[config.mk]
export PLATFORM = ihp-sg13g2
export DESIGN_NAME = microwave_ctrl
export DESIGN_NICKNAME = d
export VERILOG_FILES = /design/src/rtl/microwave_ctrl.sv
export SDC_FILE = /design/constraint.sdc
export NUM_CORES = 1
export LEC_CHECK = 0
export BUFFER_PORTS_ARGS = -buffer_cell sg13g2_buf_2
export CAP_MARGIN = 0
export CORE_AREA = 22 22 85 88
export DETAILED_ROUTE_END_ITERATION = 8
export DIE_AREA = 0 0 107 110
export REMOVE_ABC_BUFFERS = 1
export SYNTH_ARGS = -nofsm -noshare
export SYNTH_HDL_FRONTEND = slang
export SYNTH_SLANG_ARGS = --single-unit
[constraint.sdc]
create_clock -name clk -period 0.9 [get_ports clk]
set_input_delay 0.135 -clock clk [delete_from_list [all_inputs] [get_ports clk]]
set_output_delay 0.135 -clock clk [all_outputs]
set_load 0.02 [all_outputs]
[src/rtl/microwave_ctrl.sv]
// Microwave cook-timer sequencer: latches a cook time, counts it down on a
// prescaled tick, drives the magnetron enable and sounds an end-of-cook beep.
module microwave_ctrl #(
    parameter int TW       = 4,
    parameter int TICK_DIV = 4,
    parameter int BEEP_LEN = 3
) (
    input  logic          clk,
    input  logic          rst,
    input  logic [TW-1:0] tin,
    input  logic          load,
    input  logic          start,
    input  logic          stop,
    input  logic          door,
    output logic          p,
    output logic [TW-1:0] remain,
    output logic          done,
    output logic [1:0]    st
);

    localparam int PW = (TICK_DIV > 1) ? $clog2(TICK_DIV) : 1;
    localparam int BW = (BEEP_LEN > 0) ? $clog2(BEEP_LEN + 1) : 1;
    localparam logic [PW-1:0] PRESC_MAX = PW'(TICK_DIV - 1);
    localparam logic [BW-1:0] BEEP_INIT = BW'(BEEP_LEN - 1);

    typedef enum logic [1:0] {
        S_IDLE  = 2'd0,
        S_RUN   = 2'd1,
        S_PAUSE = 2'd2,
        S_DONE  = 2'd3
    } state_t;

    state_t        state, state_n;
    logic [TW-1:0] remain_n;
    logic [PW-1:0] presc, presc_n;
    logic [BW-1:0] beep, beep_n;
    logic          done_n;

    // NOTE: every next-value signal gets a hold default first, so no path
    // through the case statement can leave one unassigned and infer a latch.
    always_comb begin
        state_n  = state;
        remain_n = remain;
        presc_n  = presc;
        beep_n   = beep;
        done_n   = done;
        case (state)
            S_IDLE: begin
                if (load) begin
                    remain_n = tin;
                end else if (start && !door && remain != '0) begin
                    state_n = S_RUN;
                    presc_n = '0;
                end
            end
            S_RUN: begin
                // A pause request beats a same-cycle tick wrap.
                if (door || stop) begin
                    state_n = S_PAUSE;
                end else if (presc == PRESC_MAX) begin
                    presc_n = '0;
                    if (remain != '0) begin
                        remain_n = remain - TW'(1);
                    end
                    if (remain == TW'(1)) begin
                        state_n = S_DONE;
                        done_n  = 1'b1;
                        beep_n  = BEEP_INIT;
                    end
                end else begin
                    presc_n = presc + PW'(1);
                end
            end
            S_PAUSE: begin
                if (stop) begin
                    state_n  = S_IDLE;
                    remain_n = '0;
                    presc_n  = '0;
                end else if (start && !door) begin
                    state_n = S_RUN;
                end
            end
            S_DONE: begin
                remain_n = '0;
                if (stop || beep == '0) begin
                    state_n = S_IDLE;
                    done_n  = 1'b0;
                end else begin
                    beep_n = beep - BW'(1);
                end
            end
            default: state_n = S_IDLE;
        endcase
    end

    // NOTE: state registers use non-blocking assignments so every flop
    // samples the pre-edge values regardless of statement order.
    always_ff @(posedge clk) begin
        if (!rst) begin
            state  <= S_IDLE;
            remain <= '0;
            presc  <= '0;
            beep   <= '0;
            done   <= 1'b0;
            p      <= 1'b0;
        end else begin
            state  <= state_n;
            remain <= remain_n;
            presc  <= presc_n;
            beep   <= beep_n;
            done   <= done_n;
            p      <= (state_n == S_RUN);
        end
    end

    assign st = state;

endmodule

Yosys cells after proc, flatten, opt, wreduce, memory -nomap -nowiden:

Index checks and enable logic that the tools add are counted.

* flip-flop bits (word level): 12
* input port bits: 10

* equality and inequality tests: 16
* reduce and logical (&&, ||, !) cells: 14
* add/subtract/negate cells: 3
* muxes and demuxes: 31

Operators by type and width (count)
* $mux 2: 17
* $mux 4: 5
* $ne 2x2->1 const B: 10
* $reduce_and 5->1: 4
* $pmux 4 s4: 1
* $pmux 2 s4: 1
* $eq 2x2->1 const B: 3
* $pmux 2 s3: 1
* $eq 2x1->1 const B: 2
* $eq 4x1->1 const B: 1
* $logic_not 2->1: 2
* $mux 1: 4
* $pmux 2 s2: 1
* $reduce_bool 4->1: 1
* $sub 4x1->4 const B: 1
* $reduce_bool 3->1: 1
* $add 2x1->2 const B: 1
* $logic_and 1x1->1: 2
* $logic_or 1x1->1: 2
* $pmux 1 s2: 1
* $reduce_bool 2->1: 1
* $sub 2x1->2 const B: 1
* $logic_not 1->1: 1

Logic depth before layout (Yosys ltp):

Gate-level depths: netlist (run 1).

* depth in word-level cells: 7
* depth in mapped cells: 6

Least setup slack after synthesis (run 1):

Ideal clock, no wire load.

* kind: register to register
* start: register remain[0]
* end: register remain[0]
* stages on the path, launching flop included: 6
* setup time: 0.123 ns
* period minus slack after synthesis: 1.006 ns
* data required time: 0.777 ns
* arrival time: 0.883 ns
* setup slack: -0.106 ns
* cells stage by stage: dfrbpq_1 -> or4_1 -> a221oi_1 -> nor3_2 -> a21o_1 -> a21oi_2

* word-level cells in the longest chain between the ends: 5

Ends and longest elaborated chain
* from (decl): line 16 `output logic [TW-1:0] remain,`
* from (signal assigned): line 108 `remain <= remain_n;`
* $sub 4x1->4: line 63 `remain_n = remain - TW'(1);`
* $mux 4: line 62 `if (remain != '0) begin`
* $mux 4: line 60 `end else if (presc == PRESC_MAX) begin`
* $mux 4: line 58 `if (door || stop) begin`
* $pmux 4 s4: line 47 `case (state)`

Several ways; a longest one is shown, not always the timed one. The select of a mux whose other input is x is not followed.
A chain may end at the register's enable or synchronous reset.

Worst setup path after layout (run 1):

* start: register remain[1]
* end: register remain[0]

* word-level cells in the longest chain between the ends: 3

Ends and longest elaborated chain (line)
* $reduce_bool 4->1: 62
* $ne 2x2->1 (no line)
* $reduce_and 5->1 (no line)

No other way between the ends.

==> results.yml, run 1 <==
status:
  status: "finished with violations"
  violations: "negative setup slack"
grt:
  grt_pass1_vias: 932
  grtUsageTotal_pct: 4.07
  grt_pass1_wl_um: 5370
  grt_start_max_net_pins: 8
  grt_overflow: 0
  grt_antenna_before_repair: 0
critical_path:
  r2r_start: "remain[1]$_SDFFE_PN0P_"
  crit_fanout: 5
  reg2regPathDepth: 5
  cp-end-kind: "register"
  critPathLaunch: "remain[1]$_SDFFE_PN0P_"
  cp-start-kind: "register"
  r2r_setup_slack_ns: -0.1
  path_class: "reg2reg"
  cp-endpoint: "remain[0]$_SDFFE_PN0P_"
  worst-endpoint-required_ns: 0.95
  arrival_ns: 1.05
  reg2reg_to: "remain[0]$_SDFFE_PN0P_"
logic_synthesis:
  ys_warn_count: 1
  yosys.cell_types.count: 31
  synth_seq_cells: 12
  synth-seq-area-share_pct: 38.6
  synth_cells: 105
  synth_ff_type: "dfrbpq_1"
  synth.avg_cell_area_um2: 14.5
  synth_area_mm2: 0.00152
timing:
  clock.fmax_ghz: 1.00
  max_slew.worst_pin.slew_ns: 0.190
  timing.final.max_slew_violations: 0
  relSlewSlack_pct: 92.4
  finalHoldViolCount: 0
  grt_setup_unrepaired: "true"
  finalClockSkew_ns: 0.000541
  drv_fanout: 0
  period_share_pct: 111
  setup_viol: 12
  period_needed_ns: 0.999
  setup_ws_ns: -0.0989
placed_design:
  placed_area_mm2: 0.00193
  gp_congestion: 0.453
  hpwlAfterDp_um: 2820
  dp_cells: 159
  portBuffers: 17
clock_tree:
  cts_tree: "done"
  numCtsBuffers: 3
  clockBufferDepth: 2
  clk_latency_ns: 0.17
  htreeDepth: 1
  cts-hold-fix-buffers: 0
  cts-root-buf: "buf_2"
  cts.clk_slew.worst_paths_ns: 0.07
  clock-sinks: 12
floorplanning:
  start_util_pct: 37.7
  rows: 17
  n_tap_cell: 0
  fp.dieH_um: 110
  dieWidth_um: 107
  core_area_mm2: 0.00404
  pin_count: 18
  dieArea_mm2: 0.0118
drt:
  viasPerCell: 5.56
  wl_um: 3380
  first_pass_iters: 4
  wl_metal3_um: 1380
  metal2Wirelength_um: 1870
  dr_wl_metal4_um: 129
  drc: 0
  dr.first_iter.drc_count: 54
  vias: 929
  wl_per_cell_um: 20.2
  antenna_left: 0
finish:
  drive_gt1_share_pct: 32.3
  fin_nets: 179
  layout_common_cells: "buf_2, buf_1, tiehi, a21oi_1"
  instances_no_fill: 167
  area_delta_synth_final_pct: 36.1
  finish.instance_area_mm2: 0.00207
  final_common_cell: "buf_2"
  antenna-diode-count: 0
  fillCellCount: 240
power:
  seqPwrFrac_pct: 66.8
  internal_power_uw: 902
  combPwrFrac_pct: 17.5
  power.density_mw_per_mm2: 541
  power_frac_clock_pct: 15.7
  swShare_pct: 19.6
  p_leak_uw: 0.133
  peakVddDrop_mv: 2.93
  p_switching_uw: 220
hold_path:
  hold_path_class: "in2reg"
flow_run:
  cap_violations: 0
==> layer usage <==
layer	up-vias	global-route usage (%)	part of all wire (%)
Metal5	-	0	0
Metal4	0	0	3.8
Metal3	19	5.80	41
Metal2	421	11.1	55
Metal1	489	-	-
==> cells in the mapped netlist (2+ instances only) <==
library cell	n	share of area, %
or3_1	2	1.7
nor3_1	4	2.4
nor3_2	2	2.1
a21oi_1	11	6.6
nand4_1	5	3.6
nor2_1	10	4.8
buf_8	2	3.1
inv_1	5	1.8
nor2b_1	5	3.0
inv_2	2	0.95
and2_1	5	3.0
mux2_1	2	2.4
nor4_1	3	2.1
or2_1	3	1.8
o21ai_1	5	3.0
a221oi_1	2	1.9
nand2b_1	2	1.2
nand2_1	8	3.8
a21o_1	4	3.3
dfrbpq_1	12	39
==> metrics by stage <==
stage,hold WS (ns),TNS (ns),power [µW],utilization [%],setup WS (ns)
final,0.180,-0.511,1120,51.3,-0.0989
after global routing,0.188,-1.26,1160,51.3,-0.179
after CTS,0.174,-0.500,1130,50.8,-0.0868
after detailed placement,0.301,-0.593,939,47.7,-0.0887
after global placement,0.298,-0.493,935,47.7,-0.102
after floorplan,0.222,-0.922,856,-,-0.171
==> how the worst min path moves through the flow <==
| stage | start | to | slack (ns) | cells past startpoint |
|---|---|---|---|---|
| after detailed placement | beep[1]$_SDFFE_PN0P_ | beep[1]$_SDFFE_PN0P_ | 0.30 | 2 |
| after global routing | rst | remain[2]$_SDFFE_PN0P_ | 0.19 | 3 |
| after global placement | beep[1]$_SDFFE_PN0P_ | beep[1]$_SDFFE_PN0P_ | 0.30 | 2 |
| after floorplan | rst | st[1]$_SDFF_PN0_ | 0.22 | 1 |
| after CTS | rst | remain[2]$_SDFFE_PN0P_ | 0.17 | 3 |
| final | rst | remain[2]$_SDFFE_PN0P_ | 0.18 | 3 |
==> power groups by stage <==
| stage | logic [µW] | clock network [µW] | registers, µW |
|---|---|---|---|
| detailed placement | 179 | 0 | 760 |
| global route | 217 | 198 | 749 |
| finish | 197 | 176 | 749 |
| global placement | 176 | 0 | 758 |
| floorplan | 83.3 | 0 | 772 |
| CTS | 194 | 182 | 749 |
==> cells by family (layout without fill, tap and decap cells) <==
group / after synthesis / in the layout / share of synthesized area [%]
buffers and inverters: 10 / 61 / 6.79
other: 1 / 12 / 0.477
AND/OR/NAND/NOR: 55 / 55 / 34.3
flip-flops: 12 / 12 / 38.6
XOR/XNOR: 1 / 1 / 0.954
AO/OA/AOI/OAI: 24 / 24 / 16.4
multiplexers: 2 / 2 / 2.38
==> state kept, by name, indices dropped and copies added, names as in the netlist <==
signal	count
done	1
p	1
beep	2
remain	4
st	2
presc	2
==> area by class of cell <==
type                            instances  area (µm²)  share of cell area (%)
Inverter                                7        43.5                    2.10
Timing Repair Buffer                   51         432                    20.8
Multi-Input combinational cell         82         885                    42.7
Sequential cell                        12         597                    28.8
Clock buffer                            3        27.2                    1.31
Tie cell                               12        87.1                    4.20
==> timing repair <==
item                                    in CTS  in global routing
endpoints found under the hold margin        0                  0
pin swaps                                   16                  9
setup buffers                                3                  2
gates cloned                                 0                  0
endpoints found under the setup margin      12                 12
gates resized for setup                     17                  3
==> critical path, stage by stage, from the launching register on <==
cell and delay, ns:
dfrbpq_2 0.20, or4_1 0.22, a221oi_1 0.16, nor3_2 0.09, a21o_1 0.14, a21oi_2 0.06
Power figures use the tool's default switching activity.
==> run 2: changes to the inputs <==
- CTS_CLUSTER_DIAMETER: unset -> 120
- PLACE_DENSITY: unset -> 0.71
==> run 2 against run 1 <==
Against the previous run:
- the flow still finishes with violations (negative setup slack)
- sequential share of layout area decreased by 0.43 points
- combinational power is 6% higher
- clock skew grew 0.0030 ns
- sequential power about the same
- critical path depth increased by 2
- register-to-register slack worse by 0.03 ns
- utilization grew 0.94 points
- via count up 3.6%
- critical endpoint is now st[1]$_SDFF_PN0_
- largest power group unchanged
- highest routed layer unchanged
==> results.yml, run 2 (synthesized netlist as in run 1, its figures left out) <==
grt:
  grt_antenna_before_repair: 0
  grt_pass1_vias: 958
  grt_start_max_net_pins: 8
  grtUsageTotal_pct: 4.25
  grt_pass1_wl_um: 5540
  grt_overflow: 0
floorplanning:
  core_area_mm2: 0.00404
  start_util_pct: 37.7
  dieWidth_um: 107
  fp.dieH_um: 110
  rows: 17
  n_tap_cell: 0
  pin_count: 18
  dieArea_mm2: 0.0118
flow_run:
  cap_violations: 0
drt:
  antenna_left: 0
  wl_um: 3520
  dr.first_iter.drc_count: 45
  drc: 0
  vias: 962
  wl_per_cell_um: 20.6
  viasPerCell: 5.63
  first_pass_iters: 6
power:
  p_leak_uw: 0.134
  peakVddDrop_mv: 3.09
  power.density_mw_per_mm2: 537
placed_design:
  portBuffers: 17
  gp_congestion: 0.473
  dp_cells: 164
  hpwlAfterDp_um: 2820
clock_tree:
  htreeDepth: 1
  cts_tree: "done"
  cts.clk_slew.worst_paths_ns: 0.07
  numCtsBuffers: 3
  cts-hold-fix-buffers: 0
  clk_latency_ns: 0.17
  cts-root-buf: "buf_2"
  clock-sinks: 12
  clockBufferDepth: 2
critical_path:
  cp_slowest_cell: "dfrbpq_2"
  crit_chain: "buf_1 -> buf_1 -> nor4_2 -> buf_2 -> a21oi_1 -> o21ai_1 -> and2_1"
  crit_fanout: 3
  cp-end-kind: "register"
  cp-start-kind: "register"
  arrival_ns: 1.08
  crit_top_cell: "buf_1"
  critPathMaxStageDelay_ns: 0.20
  worst-endpoint-required_ns: 0.96
  path_class: "reg2reg"
finish:
  area_delta_synth_final_pct: 38.6
  fin_nets: 183
  layout_common_cells: "buf_2, buf_1, tiehi, a21oi_1"
  antenna-diode-count: 0
  instances_no_fill: 171
  largest-register: "remain"
  drive_gt1_share_pct: 31.6
  largest_reg_flops: 4
  final_common_cell: "buf_2"
status:
  violations: "negative setup slack"
  status: "finished with violations"
timing:
  period_share_pct: 114
  timing.final.max_slew_violations: 0
  grt_setup_unrepaired: "true"
  setup_ws_ns: -0.127
  finalClockSkew_ns: 0.00357
  clock.fmax_ghz: 0.973
  max_slew.worst_pin.slew_ns: 0.187
  setup_viol: 10
  drv_fanout: 0
  period_needed_ns: 1.03
  relSlewSlack_pct: 92.6
  tns_ns: -0.884
  finalHoldViolCount: 0
hold_path:
  hold_path_class: "in2reg"
run 2: cell types whose count changed in the layout (fill, tap and decap cells not counted):
cell	previous run	this run
inv_2	3	2
buf_1	23	28
nor3_2	3	4
dfrbpq_2	5	6
buf_4	2	0
nor3_1	3	2
inv_1	4	5
dfrbpq_1	7	6
buf_8	0	1
run 2: metrics by stage:
| step | util, % | hold slack (ns) | area [µm²] | total power, µW | setup slack [ns] |
|---|---|---|---|---|---|
| final | 52.2 | 0.197 | 2110 | 1130 | -0.127 |
| after global routing | 52.2 | 0.199 | 2110 | 1170 | -0.186 |
| after CTS | 51.2 | 0.192 | 2070 | 1130 | -0.102 |
| after detailed placement | 48.4 | 0.293 | 1950 | 939 | -0.0972 |
| after global placement | 48.4 | 0.296 | 1950 | 936 | -0.0881 |
| after floorplan | - | 0.222 | 1540 | 856 | -0.171 |
run 2: per-layer routing:
metal | wire, µm | track usage [%] | vias up
Metal1 | - | - | 495
Metal2 | 1900 | 11.5 | 429
Metal3 | 1430 | 5.96 | 38
Metal4 | 201 | 0.204 | 0
Metal5 | 0 | 0 | -
run 2: path summary, 6_finish.rpt:
kind,slack (ns),to,cells past startpoint,from
worst max-delay path,-0.13,st[1]$_SDFF_PN0_,7,remain[2]$_SDFFE_PN0P_
worst min-delay path,0.20,remain[3]$_SDFFE_PN0P_,4,tin[3]
worst max register to register,-0.13,st[1]$_SDFF_PN0_,7,remain[2]$_SDFFE_PN0P_
worst min register to register,0.31,beep[1]$_SDFFE_PN0P_,2,beep[1]$_SDFFE_PN0P_
run 2: critical path, delay by kind of cell (launching register included):
family	cells	cell delay [ns]
buffers and inverters	3	0.27
AO/OA/AOI/OAI	2	0.19
flip-flops	1	0.20
AND/OR/NAND/NOR	2	0.24
run 2: power breakdown:
part           internal (µW)  switching (µW)
Sequential               741            7.45
Combinational           99.4             109
Clock                   67.0             110
run 2: timing repair:
item / 4_1_cts / 5_1_grt
resized for setup: 13 / 7
pin swaps: 12 / 6
setup endpoints to repair: 12 / 13
endpoints found under the hold margin: 0 / 0
setup buffers: 6 / 0
run 2: area by class of cell:
| class | count | area (µm²) |
|---|---|---|
| clock buffer | 3 | 27.2 |
| timing repair buffer | 55 | 463 |
| tie | 12 | 87.1 |
| inverter | 7 | 41.7 |
| multi-input combinational | 82 | 893 |
| fill | 222 | 1930 |
| sequential | 12 | 599 |
==> run 3: changes to the inputs <==
- CELL_PAD_IN_SITES_DETAIL_PLACEMENT: unset -> 1
- CELL_PAD_IN_SITES_GLOBAL_PLACEMENT: unset -> 2
- CORE_AREA: 22 22 85 88 -> unset
- CORE_MARGIN: unset -> 22
- CORE_UTILIZATION: unset -> 31
- DIE_AREA: 0 0 107 110 -> unset
- PLACE_DENSITY: 0.71 -> 0.84
==> run 3 against run 2 <==
Against the previous run:
- the run still ends with negative setup slack unresolved
- critical path type unchanged
- count of clock-buffer cells in the layout did not move
- design area up 3.7%
- combinational power about the same
- via count down 0.94%
- sequential power up 0.7%
- critical path depth decreased by 2
- largest cell class unchanged
- sequential share of layout area is 1.1 points lower
- setup slack better by 0.019 ns
- critical endpoint is now remain[0]$_SDFFE_PN0P_
- sequential cell count stayed put
- first-iteration DRC count decreased by 13%
- die area is 11% higher
- register-to-register slack improved by 0.02 ns
==> results.yml, run 3 (synthesized netlist as in run 1, its figures left out) <==
floorplanning:
  core_area_mm2: 0.00474
  dieWidth_um: 114
  start_util_pct: 32.1
  n_tap_cell: 0
  pin_count: 18
  dieArea_mm2: 0.0130
  fp.dieH_um: 114
  rows: 18
grt:
  grt_overflow: 0
  grt_start_max_net_pins: 8
  grt_pass1_wl_um: 6550
  grtUsageTotal_pct: 4.70
  grt_pass1_vias: 1050
  grt_antenna_before_repair: 0
power:
  p_leak_uw: 0.149
  power.density_mw_per_mm2: 554
  peakVddDrop_mv: 2.67
finish:
  antenna-diode-count: 0
  area_delta_synth_final_pct: 43.7
  layout_common_cells: "buf_1, buf_2, tiehi, nand2_1"
  final_common_cell: "buf_1"
  largest-register: "remain"
  fillCellCount: 360
  largest_reg_flops: 4
  post-route-util_pct: 46.2
  drive_gt1_share_pct: 33.3
  finish.instance_area_mm2: 0.00219
  fin_nets: 186
clock_tree:
  cts_tree: "done"
  clockBufferDepth: 2
  cts-root-buf: "buf_4"
  numCtsBuffers: 3
  cts.clk_slew.worst_paths_ns: 0.05
  clk_latency_ns: 0.18
  cts-hold-fix-buffers: 0
  clock-sinks: 12
  htreeDepth: 1
drt:
  wl_per_cell_um: 23.0
  metal2Wirelength_um: 2270
  vias: 953
  drc: 0
  wl_um: 4010
  antenna_left: 0
  wl_metal3_um: 1660
  first_pass_iters: 4
  dr.first_iter.drc_count: 39
  dr_wl_metal4_um: 76
  viasPerCell: 5.48
critical_path:
  cp-start-kind: "register"
  cp-end-kind: "register"
  path_class: "reg2reg"
  arrival_ns: 1.06
  crit_fanout: 5
  worst-endpoint-required_ns: 0.95
hold_path:
  hold_path_class: "in2reg"
status:
  status: "finished with violations"
  violations: "negative setup slack"
timing:
  period_share_pct: 112
  timing.final.max_slew_violations: 0
  period_needed_ns: 1.01
  drv_fanout: 0
  max_slew.worst_pin.slew_ns: 0.204
  grt_setup_unrepaired: "true"
  relSlewSlack_pct: 91.9
  finalClockSkew_ns: 0.00115
  setup_ws_ns: -0.109
  clock.fmax_ghz: 0.991
  finalHoldViolCount: 0
  setup_viol: 11
placed_design:
  hpwlAfterDp_um: 3150
  pre_cts_slack_ns: -0.150
  portBuffers: 17
  gp_congestion: 0.453
  placed_area_mm2: 0.00198
flow_run:
  cap_violations: 0
[run 3: worst max-delay path, cell delays in order (launching register included)]
cell      delay (ns)
dfrbpq_2        0.20
or4_1           0.22
a221oi_1        0.18
nor3_2          0.10
a21o_1          0.13
a21oi_2         0.06
[run 3: what timing repair did]
item,in CTS,in global routing
setup endpoints to repair,12,12
gates resized for setup,18,7
pin swaps,18,12
setup buffers,3,1
endpoints found under the hold margin,0,0
[run 3: per-stage QoR]
stage               hold slack [ns]  setup TNS [ns]  instances  power, µW
floorplan                     0.222          -0.922        113        856
CTS                           0.179          -0.727        173       1220
finish                        0.182          -0.601        174       1210
global placement              0.298          -0.958        167        945
detailed placement            0.298           -1.02        167        947
global route                  0.189           -1.42        174       1260
[run 3: path summary, 6_finish.rpt]
kind | from | end | slack [ns] | depth (start not counted)
setup reg to reg | remain[2]$_SDFFE_PN0P_ | remain[0]$_SDFFE_PN0P_ | -0.11 | 5
hold / removal | rst | remain[2]$_SDFFE_PN0P_ | 0.18 | 3
hold reg to reg | beep[1]$_SDFFE_PN0P_ | beep[1]$_SDFFE_PN0P_ | 0.30 | 2
setup / recovery | remain[2]$_SDFFE_PN0P_ | remain[0]$_SDFFE_PN0P_ | -0.11 | 5
[run 3: final cells by class]
type / count / area [µm²] / area share (%)
inverter: 7 / 41.7 / 1.91
timing repair buffer: 58 / 508 / 23.2
multi-input combinational: 82 / 911 / 41.6
clock buffer: 3 / 43.5 / 1.99
sequential: 12 / 597 / 27.3
tie: 12 / 87.1 / 3.98
[run 3: layer usage]
layer	share of wire [%]	vias to the layer above	GRT usage (%)
Metal1	-	505	-
Metal2	57	434	12.9
Metal5	0	-	0
Metal3	42	14	6.62
Metal4	1.9	0	0.153
[run 3: report_power, final]
group	switching, µW	internal, µW
clock network	127	123
logic	109	99.5
registers	9.06	744
